[config.mk]
export PLATFORM = ihp-sg13g2
export DESIGN_NAME = uart_tx
export DESIGN_NICKNAME = d
export VERILOG_FILES = /design/src/rtl/uart_tx.sv
export SDC_FILE = /design/constraint.sdc
export NUM_CORES = 1
export LEC_CHECK = 0
export ABC_CLOCK_PERIOD_IN_PS = 1400
export BUFFER_PORTS_ARGS = -buffer_cell sg13g2_buf_4
export CORE_ASPECT_RATIO = 0.75
export CORE_UTILIZATION = 35
export CTS_CLUSTER_SIZE = 4
export DETAILED_ROUTE_END_ITERATION = 16
export HOLD_SLACK_MARGIN = 0.03
export PLACE_DENSITY = 0.63
export SYNTH_ARGS = -nofsm -noshare
export SYNTH_HDL_FRONTEND = slang
export SYNTH_SLANG_ARGS = --single-unit
[constraint.sdc]
create_clock -name CLK -period 1.4 [get_ports CLK]
set_input_delay 0.28 -clock CLK [delete_from_list [all_inputs] [get_ports CLK]]
set_output_delay 0.28 -clock CLK [all_outputs]
set_load 0.01 [all_outputs]
[src/rtl/uart_tx.sv]
// UART transmitter: serialises a shadowed parallel word as
// start / DATA_WIDTH data bits LSB first / optional parity / stop.
// Bit timing comes from an edge counter reloaded from the latched prescale.
module uart_tx #(
   parameter int DATA_WIDTH = 8
) (
   input  logic                  CLK,
   input  logic                  RST,
   input  logic [DATA_WIDTH-1:0] P_DATA,
   input  logic                  Data_Valid,
   input  logic                  PAR_EN,
   input  logic                  PAR_TYP,
   input  logic [5:0]            Prescale,
   output logic                  TX_OUT,
   output logic                  Busy
);

   localparam int BW = (DATA_WIDTH > 1) ? $clog2(DATA_WIDTH) : 1;

   typedef enum logic [2:0] {IDLE, START, DATA, PARITY, STOP} state_t;

   state_t                state;
   logic [5:0]            edge_cnt;
   logic [5:0]            sh_pres;
   logic [5:0]            last_edge;
   logic [BW-1:0]         bit_cnt;
   logic [BW-1:0]         bit_nxt;
   logic [DATA_WIDTH-1:0] sh_data;
   logic                  sh_par_en;
   logic                  sh_par_typ;
   logic                  bit_done;
   logic                  par_bit;

   // A latched prescale of 0 behaves as 1, so the last edge is 0 in both cases.
   assign last_edge = (sh_pres == 6'd0) ? 6'd0 : sh_pres - 6'd1;
   assign bit_done  = (edge_cnt == last_edge);
   assign bit_nxt   = bit_cnt + BW'(1);
   // Parity always comes from the shadow word, never the live input.
   assign par_bit   = sh_par_typ ? ~^sh_data : ^sh_data;

   // Frame FSM; TX_OUT/Busy are loaded with the value of the state being entered.
   always_ff @(posedge CLK or posedge RST) begin
      if (RST) begin
         state      <= IDLE;
         edge_cnt   <= 6'd0;
         bit_cnt    <= '0;
         sh_data    <= '0;
         sh_par_en  <= 1'b0;
         sh_par_typ <= 1'b0;
         sh_pres    <= 6'd0;
         TX_OUT     <= 1'b1;
         Busy       <= 1'b0;
      end else begin
         if (state != IDLE)
            edge_cnt <= bit_done ? 6'd0 : edge_cnt + 6'd1;
         case (state)
            IDLE: begin
               TX_OUT   <= 1'b1;
               Busy     <= 1'b0;
               edge_cnt <= 6'd0;
               bit_cnt  <= '0;
               if (Data_Valid) begin
                  sh_data    <= P_DATA;
                  sh_par_en  <= PAR_EN;
                  sh_par_typ <= PAR_TYP;
                  sh_pres    <= Prescale;
                  state      <= START;
                  TX_OUT     <= 1'b0;
                  Busy       <= 1'b1;
               end
            end
            START: begin
               if (bit_done) begin
                  state  <= DATA;
                  TX_OUT <= sh_data[0];
               end
            end
            DATA: begin
               if (bit_done) begin
                  if (bit_cnt == BW'(DATA_WIDTH - 1)) begin
                     bit_cnt <= '0;
                     if (sh_par_en) begin
                        state  <= PARITY;
                        TX_OUT <= par_bit;
                     end else begin
                        state  <= STOP;
                        TX_OUT <= 1'b1;
                     end
                  end else begin
                     bit_cnt <= bit_nxt;
                     TX_OUT  <= sh_data[bit_nxt];
                  end
               end
            end
            PARITY: begin
               if (bit_done) begin
                  state  <= STOP;
                  TX_OUT <= 1'b1;
               end
            end
            STOP: begin
               if (bit_done) begin
                  state  <= IDLE;
                  TX_OUT <= 1'b1;
                  Busy   <= 1'b0;
               end
            end
            default: begin
               state  <= IDLE;
               TX_OUT <= 1'b1;
               Busy   <= 1'b0;
            end
         endcase
      end
   end

endmodule

## After elaboration in Yosys (flattened, before gate mapping)

Index checks and enable logic that the tools add are counted.

| word-level totals | value |
|---|---|
| register bits | 30 |
| logic and storage cells | 69 |
| input bits | 19 |

| operators by class | value |
|---|---|
| $add $sub $neg | 3 |
| reduce and logical (&&, ||, !) cells | 14 |
| $lt $le $gt $ge | 1 |
| equality and inequality tests | 13 |
| bitwise gates (word level) | 1 |
| mux-type cells | 28 |

Operator list:

| kind | count |
|---|---|
| 2-to-1 mux 3 bit | 9 |
| 2-to-1 mux 6 bit | 4 |
| case mux 3 bit (5 select lines) | 1 |
| inequality test 2 bit, second input constant | 6 |
| 2-to-1 mux 1 bit | 10 |
| XNOR reduction 8 bit | 1 |
| XOR reduction 8 bit | 1 |
| adder 6 x 1 -> 6 bit, second input constant | 1 |
| equality test 3 x 2 -> 1 bit, second input constant | 2 |
| equality test 3 bit, second input constant | 2 |
| equality test 6 bit | 1 |
| logical NOT 6 bit | 1 |
| case mux 3 bit (2 select lines) | 1 |
| AND reduction 2 bit | 3 |
| AND reduction 6 bit | 1 |
| subtractor 6 x 1 -> 6 bit, second input constant | 1 |
| less-than comparator 3 x 4 -> 1 bit, second input constant | 1 |
| case mux 1 bit (4 select lines) | 1 |
| nonzero test 2 bit | 2 |
| adder 3 x 1 -> 3 bit, second input constant | 1 |
| binary-select mux 1 bit (select 3 bit) | 1 |
| equality test 3 x 1 -> 1 bit, second input constant | 1 |
| logical NOT 3 bit | 1 |
| case mux 1 bit (3 select lines) | 1 |
| other kinds (6) | 6 |

## Logic depth before layout (Yosys ltp)

Gate-level depths: netlist of the first run.

| logic depth | value |
|---|---|
| depth after elaboration | 6 |
| depth in mapped cells | 8 |
| mapped depth without buffers | 7 |

## Worst setup path before layout of the first run

No wires, ideal clock.

| timing | value |
|---|---|
| path kind | reg-to-reg |
| start | register sh_pres[2] |
| end | register state[2] |
| clock period less this slack | 1.449 ns |
| arrival time | 1.321 ns |
| cell stages (with the launch flop) | 9 |
| setup slack | -0.049 ns |
| required time | 1.272 ns |
| cell sequence | dfrbpq_1 > nor4_2 > xnor2_1 > a21oi_1 > a22oi_1 > nor4_2 > buf_8 > nand2_2 > o21ai_1 |

| on the way | value |
|---|---|
| word-level cells in the longest chain between the ends | 5 |
| elaborated cells on any way between the ends | 9 |
| classes of those cells | 1 x add/sub; 5 x eq/ne; 1 x mux; 2 x reduce/logical |

RTL lines:

| item | RTL line | source |
|---|---|---|
| start, declared | 24 | `logic [5:0] sh_pres;` |
| start signal, assigned | 66 | `sh_pres <= Prescale;` |
| subtractor 6 x 1 -> 6 bit or logical NOT 6 bit (tied branches) | 35 | `assign last_edge = (sh_pres == 6'd0) ? 6'd0 : sh_pres - 6'd1;` |
| 2-to-1 mux 6 bit * | 35 |  |
| equality test 6 bit * | 36 | `assign bit_done = (edge_cnt == last_edge);` |
| inequality test 2 bit (no source line) | n/a |  |
| AND reduction 6 bit (no source line) * | n/a |  |
| end signal, assigned | 44 | `state <= IDLE;` |
| end signal, assigned | 67 | `state <= START;` |
| end signal, assigned | 74 | `state <= DATA;` |
| end, declared | 22 | `state_t state;` |

Mark *: on every way between the ends. The rest lies on a longest branch, timed or not.
A chain may end at the register's enable or synchronous reset.

## Worst setup path in the final report of the first run

| timing | value |
|---|---|
| start | register sh_pres[0] |
| end | register bit_cnt[2] |

| on the way | value |
|---|---|
| word-level cells in the longest chain between the ends | 5 |
| elaborated cells on any way between the ends | 6 |
| classes of those cells | 1 x add/sub; 2 x eq/ne; 1 x mux; 2 x reduce/logical |

RTL lines:

| item | RTL line | source |
|---|---|---|
| subtractor 6 x 1 -> 6 bit or logical NOT 6 bit (tied branches) | 35 |  |
| 2-to-1 mux 6 bit * | 35 |  |
| equality test 6 bit * | 36 |  |
| inequality test 2 bit (no source line) * | n/a |  |
| AND reduction 2 bit (no source line) * | n/a |  |
| end signal, assigned | 90 | `bit_cnt <= bit_nxt;` |
| end, declared | 26 | `logic [BW-1:0] bit_cnt;` |

Marked as above.

==> metrics.yaml, run 1 <==
outcome:
  status: "finished, final reports clean"
yosys:
  syn_nets: 184
  avgSynthCellArea_um2: 18.39
  synthDistinctLibCells: 30
  yosys_warnings: 1
  syn_inst: 165
  syn_area_um2: 3034
  synth_flop_cell: "dfrbpq_1"
  yosysSeqAreaShare_pct: 48.45
  ys_ff_latch: 30
sta:
  finalSetupViolCount: 0
  period_minus_slack_ps: 1390
  skew_ps: 4.002
  whs_ps: 252.8
  slew_violations: 0
  hold_violations: 0
  relSlewSlack_pct: 82.53
  period_share_pct: 99.32
  tightest_slew_ps: 438.2
  drv_fanout: 0
  max_freq_mhz: 719.2
  rsz0062_at_grt: "yes"
cells_and_area:
  fin_cells: 211
  area_growth_pct: 18.96
  most-common-layout-cells: "29 x buf_4, 27 x dfrbpq_1, 17 x mux2_1, 16 x buf_1, 14 x xnor2_1"
  finalNetCount: 230
  fin_area_um2: 3609
  n_antenna_cell: 0
  mostFrequentLayoutCell: "buf_4"
  final_layout_size_suffix_gt1_share_pct: 20.85
detailed_routing:
  post_drt_wl_per_cell_um: 22.00
  drt_first_iter_violations: 43
  drt_wl_total_mm: 4.642
  ant_nets: 0
  viasPerCell: 5.744
  drc: 0
  vias: 1212
  drt_pass1_iterations: 6
setup_path:
  cp_data_arrival_time_ps: 1490
  reg2reg_to: "bit_cnt[2]$_DFFE_PP0P_"
  r2r_setup_slack_ps: 10
  endpoint_kind: "register"
  cp_max_fo: 8
  start_kind: "register"
  cp_data_required_time_ps: 1500
  crit_type: "reg2reg"
  regToRegStartpoint: "sh_pres[0]$_DFFE_PP0P_"
  r2r_cells: 9
power:
  total_power_uw: 3782
  leakagePower_uw: 0.2997
  p_seq_share_pct: 52.1
  p_comb_share_pct: 36.4
  cellPowerDensity_nw_per_um2: 1048
  p_sw_uw: 1048
  p_int_uw: 2734
  p_sw_share_pct: 27.70
  irDropWorstVdd_v: 0.006361
  p_clk_share_pct: 11.5
global_route:
  grt_max_degree: 9
  antenna_found_initial: 0
  grtUsageTotal_pct: 4.335
  grt_overflow: 0
  grt_pass1_wl_mm: 8.035
  grt_pass1_vias: 1350
placement:
  place_inst: 200
  globalplace.congestion: 0.4725
  io_buffers: 20
  dp_hpwl_mm: 3.591
  post_dp_cell_area_um2: 3429
clock_tree:
  cts_tree: "built"
  cts.htree.levels: 3
  cts_num_sinks: 30
  clock_latency_ps: 210
  cts-root-buf: "buf_4"
  cts_buffers: 9
  path_clk_slew_ps: 40
  clock_path_buffers: 2
hold_path:
  hold_path_end: "sh_pres[1]$_DFFE_PP0P_"
  whs_path_depth: 2
  min_path_type: "in2reg"
  worst_hold_startpoint: "Prescale[1]"
floorplanning:
  initial_core_util_pct: 37.49
  die_h_um: 115.6
  dieArea_um2: 16480
  die_w_um: 142.5
  well_tap_count: 0
  coreArea_um2: 8092
  fp-row-count: 20
  pin_count: 21
run:
  maxCapViolCount: 0
-- through the flow --
stage	worst slack (ps)	utilization, %	setup TNS, ps
final	9.510	44.60	0
after global placement	42.72	42.38	0
after floorplan	12.24	-	0
after detailed placement	26.75	42.38	0
after CTS	11.66	44.13	0
after global routing	-103.0	44.60	-964.9
-- cell usage after synthesis (2+ instances only) --
| master | instances | area [um2] |
|---|---|---|
| nor4_2 | 2 | 43.55 |
| nor4_1 | 5 | 54.43 |
| inv_1 | 8 | 43.55 |
| nand3b_1 | 3 | 38.10 |
| nand3_1 | 7 | 63.50 |
| xnor2_1 | 14 | 203.2 |
| a21o_1 | 2 | 25.40 |
| nor3_1 | 12 | 108.9 |
| nand2b_1 | 3 | 27.22 |
| mux2_2 | 2 | 39.92 |
| nand2_1 | 8 | 58.06 |
| nor2b_1 | 6 | 54.43 |
| buf_1 | 3 | 21.77 |
| a22oi_1 | 4 | 43.39 |
| a21oi_1 | 4 | 36.29 |
| and2_1 | 2 | 18.14 |
| or2_1 | 2 | 18.14 |
| xor2_1 | 5 | 72.58 |
| mux2_1 | 17 | 308.4 |
| dfrbpq_1 | 30 | 1470 |
| o21ai_1 | 10 | 90.72 |
| nor2_1 | 8 | 58.06 |
-- cell type report --
class / instances / area [um2]
Clock buffer: 9 / 130.6
Sequential cell: 30 / 1475
Fill cell: 487 / 4483
Timing Repair Buffer: 40 / 471.7
Clock inverter: 2 / 10.89
Inverter: 8 / 43.55
Multi-Input combinational cell: 122 / 1477
-- power groups by stage --
stage	Sequential, uW	Clock, uW	Combinational, uW
after floorplan	1920	0	1060
after global placement	1970	0	1330
after detailed placement	1970	0	1350
after CTS	1960	451	1350
after global routing	2030	493	1540
final	1970	436	1380
-- worst max-delay path: stages, from the launching register on --
cell,delay [ps]
dfrbpq_2,190
nor4_2,240
xnor2_1,120
a21oi_1,90
a22oi_1,100
nor4_2,170
buf_8,120
buf_2,80
and3_1,120
o21ai_1,50
-- registers in the layout, indices dropped and copies added (netlist names) --
register    count
sh_pres         6
sh_par_typ      1
bit_cnt         3
edge_cnt        6
sh_data         8
TX_OUT          1
sh_par_en       1
Busy            1
state           3
-- layer usage --
metal / vias to the layer above / global-route usage (%) / wire length (um)
Metal1: 702 / - / -
Metal2: 500 / 10.46 / 2493
Metal3: 10 / 7.177 / 2100
Metal4: 0 / 0 / 48
Metal5: - / 0 / 0
-- timing repair --
action	CTS	global route
hold buffers	0	0
gates resized for setup	0	8
endpoints found under the setup margin	0	14
setup buffers	0	0
-- how the worst max path moves through the flow --
stage,from,endpoint,slack (ps),cells after the start
after CTS,sh_pres[3]$_DFFE_PP0P_,state[1]$_DFFE_PP0P_,10,9
after detailed placement,sh_pres[3]$_DFFE_PP0P_,state[1]$_DFFE_PP0P_,30,9
after floorplan,sh_pres[1]$_DFFE_PP0P_,state[2]$_DFFE_PP0P_,10,8
after global routing,sh_pres[0]$_DFFE_PP0P_,bit_cnt[2]$_DFFE_PP0P_,-100,9
final,sh_pres[0]$_DFFE_PP0P_,bit_cnt[2]$_DFFE_PP0P_,10,9
after global placement,sh_pres[0]$_DFFE_PP0P_,state[1]$_DFFE_PP0P_,40,9
-- logic make-up (layout without fill, tap and decap cells) --
kind of cell           count (synthesis)  in the layout  synth area share (%)
AO/OA/AOI/OAI                         21             21                 6.933
XOR/XNOR                              19             19                 9.091
buffers and inverters                 13             59                 3.409
flip-flops                            30             30                 48.45
multiplexers                          20             20                 12.74
AND/OR/NAND/NOR                       62             62                 19.38
Note: power is estimated with default switching activity, not from simulation.
==> run 2: changes to the inputs <==
Settings changed: GPL_TIMING_DRIVEN set to 0, PLACE_DENSITY 0.63 to not set.
==> metrics.yaml, run 2 (same netlist as run 1, synthesis figures left out) <==
setup_path:
  endpoint_kind: "register"  # unchanged
  crit_type: "reg2reg"  # unchanged
  critPathTopFamily: "buffers and inverters"  # was simple AND/OR/NAND/NOR gates
  cp_data_required_time_ps: 1480  # was 1500 ps
  cp_data_arrival_time_ps: 1600  # was 1490 ps
  cp_max_fo: 7  # was 8
  r2r_cells: 10  # was 9
  r2r_setup_slack_ps: -110  # was 10 ps
  cp.buffers_inverters: 3  # was 2
  start_kind: "register"  # unchanged
  critPathSlowestCell: "dfrbpq_2"  # was nor4_2
  reg2reg_to: "state[0]$_DFFE_PP0P_"  # was bit_cnt[2]$_DFFE_PP0P_
  cp_slowest_stage_delay_ps: 200  # was 240 ps
  regToRegStartpoint: "sh_pres[2]$_DFFE_PP0P_"  # was sh_pres[0]$_DFFE_PP0P_
  path_cells: "buf_1 -> xor2_1 -> xnor2_1 -> a21oi_1 -> a22oi_1 -> nor4_2 -> buf_4 -> buf_8 -> nand3_1 -> a221oi_1"  # was nor4_2 -> xnor2_1 -> a21oi_1 -> a22oi_1 -> nor4_2 -> buf_8 -> buf_2 -> and3_1 -> o21ai_1
clock_tree:
  path_clk_slew_ps: 40  # about the same
  cts.htree.levels: 3  # unchanged
  cts_num_sinks: 30  # unchanged
  cts-root-buf: "buf_4"  # unchanged
  clock_latency_ps: 220  # was 210 ps
  cts_buffers: 9  # unchanged
  cts_tree: "built"  # unchanged
  clock_path_buffers: 2  # unchanged
  cts_hold_buf: 0  # unchanged
cells_and_area:
  reg_top3: "sh_data: 8 flops, edge_cnt: 6 flops, sh_pres: 6 flops"  # unchanged
  n_antenna_cell: 0  # unchanged
  most-common-layout-cells: "31 x buf_4, 26 x dfrbpq_1, 23 x buf_1, 17 x mux2_1, 14 x xnor2_1"  # was 29 x buf_4, 27 x dfrbpq_1, 17 x mux2_1, 16 x buf_1, 14 x xnor2_1
  finalNetCount: 239  # was 230
  final_layout_size_suffix_gt1_share_pct: 23.64  # was 20.85%
  area_growth_pct: 24.46  # was 18.96%
  fin_area_um2: 3776  # was 3609 um2
  top_register: "sh_data"  # unchanged
  largest_reg_flops: 8  # unchanged
  mostFrequentLayoutCell: "buf_4"  # unchanged
sta:
  period_share_pct: 108.2  # was 99.32%
  tightest_slew_ps: 628.0  # was 438.2 ps
  whs_ps: 242.6  # was 252.8 ps
  rsz0062_at_grt: "yes"  # unchanged
  period_minus_slack_ps: 1514  # was 1390 ps
  hold_violations: 0  # unchanged
  slew_violations: 0  # unchanged
  skew_ps: 5.166  # was 4.002 ps
  relSlewSlack_pct: 74.95  # was 82.53%
  finalWorstSetupSlack_ps: -114.3  # was 9.510 ps
  drv_fanout: 0  # unchanged
  finalSetupViolCount: 13  # was 0
  max_freq_mhz: 660.4  # was 719.2 MHz
run:
  maxCapViolCount: 0  # unchanged
placement:
  globalplace.congestion: 0.4667  # was 0.4725
  post_dp_cell_area_um2: 3404  # was 3429 um2
  dp_hpwl_mm: 3.666  # was 3.591 mm
  io_buffers: 20  # unchanged
detailed_routing:
  drt_first_iter_violations: 55  # was 43
  ant_nets: 0  # unchanged
  vias: 1302  # was 1212
  route.metal4.wl_um: 66  # was 48 um
  post_drt_wl_per_cell_um: 23.43  # was 22.00 um
  viasPerCell: 5.918  # was 5.744
  dr_wl_metal3_mm: 2.366  # was 2.100 mm
  drt_wl_total_mm: 5.155  # was 4.642 mm
  drt_pass1_iterations: 4  # was 6
  metal2_length_mm: 2.723  # was 2.493 mm
  drc: 0  # unchanged
floorplanning:
  die_w_um: 142.5  # unchanged
  die_h_um: 115.6  # unchanged
  initial_core_util_pct: 37.49  # unchanged
  coreArea_um2: 8092  # unchanged
  dieArea_um2: 16480  # unchanged
  pin_count: 21  # unchanged
  well_tap_count: 0  # unchanged
  fp-row-count: 20  # unchanged
global_route:
  grt_overflow: 0  # unchanged
  grt_pass1_vias: 1352  # was 1350
  grt_max_degree: 9  # unchanged
  grtUsageTotal_pct: 4.572  # was 4.335%
  grt_pass1_wl_mm: 8.265  # was 8.035 mm
  antenna_found_initial: 0  # unchanged
hold_path:
  min_path_type: "in2reg"  # unchanged
  worst_hold_startpoint: "Prescale[3]"  # was Prescale[1]
  whs_path_depth: 2  # unchanged
  hold_path_end: "sh_pres[3]$_DFFE_PP0P_"  # was sh_pres[1]$_DFFE_PP0P_
power:
  cellPowerDensity_nw_per_um2: 1042  # was 1048 nW/um2
  leakagePower_uw: 0.2933  # was 0.2997 uW
  irDropWorstVdd_v: 0.007740  # was 0.006361 V
outcome:
  violations: "negative setup slack"
  status: "finished with violations"  # was finished, final reports clean
run 2: cell types whose count changed in the layout (fill, tap and decap cells not counted), sizes merged:
cell	previous run	this run
buf	49	58
run 2: worst max-delay path by stage:
stage                           start              endpoint  slack [ps]  cells after the start
2_1_floorplan  sh_pres[1]$_DFFE_PP0P_  state[2]$_DFFE_PP0P_          10                      8
3_3_place_gp   sh_pres[0]$_DFFE_PP0P_  state[2]$_DFFE_PP0P_        -270                      8
3_5_place_dp   sh_pres[0]$_DFFE_PP0P_  state[2]$_DFFE_PP0P_        -410                     10
4_1_cts        sh_pres[2]$_DFFE_PP0P_  state[0]$_DFFE_PP0P_        -130                     10
5_1_grt        sh_pres[2]$_DFFE_PP0P_  state[0]$_DFFE_PP0P_        -250                     10
6_report       sh_pres[2]$_DFFE_PP0P_  state[0]$_DFFE_PP0P_        -110                     10
run 2: layout make-up:
class                           count  area, um2
Buffer                              5      59.88
Inverter                            8      43.55
Timing Repair Buffer               44      542.5
Sequential cell                    30       1477
Clock buffer                        9      130.6
Clock inverter                      2      10.89
Multi-Input combinational cell    122       1511
Fill cell                         480       4316
run 2: routing by layer:
layer | global-route usage (%) | vias up | part of all wire (%)
Metal4 | 0 | 0 | 1.3
Metal5 | 0 | - | 0
Metal3 | 7.699 | 16 | 46
Metal1 | - | 723 | -
Metal2 | 10.86 | 563 | 53
run 2: metrics by stage:
step                      TNS (ps)  util [%]  setup WS (ps)  std cells  power (uW)
final                       -655.2     46.66         -114.3        220        3933
after global routing         -2439     46.66         -251.4        220        4206
after CTS                   -546.9     45.72         -127.6        217        3852
after detailed placement     -3821     42.06         -409.7        196        3281
after global placement       -3047     41.08         -272.2        185        3232
after floorplan                  0         -          12.24        165        2976
run 2: what timing repair did:
action                                  in CTS  in global routing
endpoints found under the setup margin      21                 22
pin swaps                                    6                 12
gates resized for setup                     14                  6
setup buffers                               11                  4
run 2: power by group:
part	total (uW)	switching (uW)	internal, uW
Sequential	1980	261	1720
Combinational	1520	639	881
Clock	436	198	238
==> run 3: changes to the inputs <==
Settings changed: CORE_UTILIZATION 35 to 50, PLACE_DENSITY set to 0.74.
==> metrics.yaml, run 3 (same netlist as run 1, synthesis figures left out) <==
outcome:
  status: "finished with violations"  # unchanged
  violations: "negative setup slack"  # unchanged
floorplanning:
  well_tap_count: 0  # unchanged
  die_w_um: 124.9  # was 142.5 um
  coreArea_um2: 5737  # was 8092 um2
  dieArea_um2: 12800  # was 16480 um2
  initial_core_util_pct: 52.88  # was 37.49%
  pin_count: 21  # unchanged
  die_h_um: 102.5  # was 115.6 um
  fp-row-count: 17  # was 20
setup_path:
  regToRegStartpoint: "sh_pres[0]$_DFFE_PP0P_"  # was sh_pres[2]$_DFFE_PP0P_
  crit_type: "reg2reg"  # unchanged
  start_kind: "register"  # unchanged
  cp.buffers_inverters: 6  # was 3
  critPathLaunch: "sh_pres[0]$_DFFE_PP0P_"  # was sh_pres[2]$_DFFE_PP0P_
  cp_data_arrival_time_ps: 1590  # was 1600 ps
  critPathTopFamily: "buffers and inverters"  # unchanged
  cp.depth: 12  # was 10
  path_cells: "nor4_2 -> buf_2 -> inv_2 -> o21ai_1 -> xnor2_1 -> nor4_2 -> buf_4 -> buf_2 -> buf_8 -> buf_16 -> a22oi_1 -> o21ai_1"  # was buf_1 -> xor2_1 -> xnor2_1 -> a21oi_1 -> a22oi_1 -> nor4_2 -> buf_4 -> buf_8 -> nand3_1 -> a221oi_1
  reg2reg_to: "bit_cnt[2]$_DFFE_PP0P_"  # was state[0]$_DFFE_PP0P_
  cp_max_fo: 8  # was 7
  r2r_cells: 12  # was 10
  critPathSlowestCell: "dfrbpq_2"  # unchanged
  cp_data_required_time_ps: 1490  # was 1480 ps
  cp_slowest_stage_delay_ps: 190  # was 200 ps
  r2r_setup_slack_ps: -110  # about the same
  endpoint_kind: "register"  # unchanged
  endpoint: "bit_cnt[2]$_DFFE_PP0P_"  # was state[0]$_DFFE_PP0P_
cells_and_area:
  fin_util_pct: 65.53  # was 46.66%
  finalNetCount: 240  # was 239
  area_growth_pct: 23.92  # was 24.46%
  most-common-layout-cells: "31 x buf_4, 26 x dfrbpq_1, 21 x buf_1, 17 x mux2_1, 14 x xnor2_1"  # was 31 x buf_4, 26 x dfrbpq_1, 23 x buf_1, 17 x mux2_1, 14 x xnor2_1
  n_antenna_cell: 0  # unchanged
  final_layout_size_suffix_gt1_share_pct: 23.53  # was 23.64%
  multi_input_area_um2: 1481  # was 1511 um2
  largest_reg_flops: 8  # unchanged
  fill_cells: 295  # was 480
  top_register: "sh_data"  # unchanged
  reg_top3: "sh_data: 8 flops, edge_cnt: 6 flops, sh_pres: 6 flops"  # unchanged
  regArea_um2: 1477  # unchanged
  fin_cells: 221  # was 220
  mostFrequentLayoutCell: "buf_4"  # unchanged
clock_tree:
  cts_tree: "built"  # unchanged
  cts_buffers: 9  # unchanged
  path_clk_slew_ps: 40  # about the same
  cts.htree.levels: 3  # unchanged
  clock_path_buffers: 2  # unchanged
  cts_hold_buf: 0  # unchanged
  cts_num_sinks: 30  # unchanged
  clock_latency_ps: 220  # about the same
  cts-root-buf: "buf_4"  # unchanged
detailed_routing:
  post_drt_wl_per_cell_um: 24.45  # was 23.43 um
  viasPerCell: 6.167  # was 5.918
  drt_wl_total_mm: 5.404  # was 5.155 mm
  drc: 0  # unchanged
  vias: 1363  # was 1302
  ant_nets: 0  # unchanged
  drt_pass1_iterations: 4  # unchanged
  drt_first_iter_violations: 114  # was 55
run:
  maxCapViolCount: 0  # unchanged
sta:
  rsz0062_at_grt: "yes"  # unchanged
  skew_ps: 7.272  # was 5.166 ps
  period_share_pct: 107.8  # was 108.2%
  drv_fanout: 0  # unchanged
  setup_tns_ps: -811.9  # was -655.2 ps
  finalSetupViolCount: 12  # was 13
  period_minus_slack_ps: 1509  # was 1514 ps
  max_freq_mhz: 662.9  # was 660.4 MHz
  finalWorstSetupSlack_ps: -108.6  # was -114.3 ps
  slew_violations: 0  # unchanged
  relSlewSlack_pct: 83.31  # was 74.95%
  tightest_slew_ps: 418.5  # was 628.0 ps
  hold_violations: 0  # unchanged
global_route:
  busiest_layer: "Metal2"  # unchanged
  grt_overflow: 0  # unchanged
  grtUsageTotal_pct: 6.380  # was 4.572%
  grt_pass1_vias: 1377  # was 1352
  use_metal3_pct: 9.126  # was 7.699%
  gr-usage-metal2_pct: 17.46  # was 10.86%
  antenna_found_initial: 0  # unchanged
  grt_max_degree: 9  # unchanged
  grt_pass1_wl_mm: 8.769  # was 8.265 mm
  metal4_usage_pct: 0  # unchanged
placement:
  place_inst: 195  # was 196
  globalplace.congestion: 0.4619  # was 0.4667
  dp_hpwl_mm: 4.007  # was 3.666 mm
  io_buffers: 20  # unchanged
power:
  cellPowerDensity_nw_per_um2: 1045  # was 1042 nW/um2
  leakagePower_uw: 0.1479  # was 0.2933 uW
  irDropWorstVdd_v: 0.009558  # was 0.007740 V
hold_path:
  min_path_type: "in2reg"  # unchanged
[run 3: layer usage]
layer | part of all wire (%) | routed length [um]
Metal4 | 3.2 | 175
Metal2 | 57 | 3074
Metal5 | 0 | 0
Metal3 | 40 | 2154
[run 3: repair_timing]
item,in CTS,in global routing
setup buffers,10,5
setup endpoints to repair,22,22
resized for setup,11,7
pin swaps,6,3
[run 3: where the power goes]
| group | internal (uW) | switching (uW) | total, uW |
|---|---|---|---|
| sequential | 1720 | 268 | 1980 |
| combinational | 857 | 650 | 1510 |
| clock | 238 | 199 | 438 |
[run 3: cell type report]
cell class / instances / area share (%)
buffer: 5 / 1.593
clock buffer: 9 / 3.475
clock inverter: 2 / 0.2896
inverter: 8 / 1.207
multi-input combinational: 122 / 39.38
sequential: 30 / 39.29
timing repair buffer: 45 / 14.77
[run 3: metrics by stage]
step           instance area (um2)  worst slack (ps)  hold slack (ps)  total power (uW)
2_1_floorplan                 3034             12.24            281.7              2976
3_3_place_gp                  3324            -218.7            302.9              3206
3_5_place_dp                  3397            -434.9            309.3              3314
4_1_cts                       3685            -98.92            239.0              3874
5_1_grt                       3759            -226.6            220.5              4157
6_report                      3759            -108.6            251.6              3927
[run 3: worst min path at each step]
stage                          startpoint                     end  slack, ps  depth (start not counted)
global route                       PAR_EN   sh_par_en$_DFFE_PP0P_        220                          2
finish                          P_DATA[4]  sh_data[4]$_DFFE_PP0P_        250                          2
detailed placement  edge_cnt[0]$_DFF_PP0_   edge_cnt[0]$_DFF_PP0_        310                          1
CTS                             P_DATA[4]  sh_data[4]$_DFFE_PP0P_        240                          2
floorplan           edge_cnt[0]$_DFF_PP0_   edge_cnt[0]$_DFF_PP0_        280                          1
global placement    edge_cnt[0]$_DFF_PP0_   edge_cnt[0]$_DFF_PP0_        300                          1
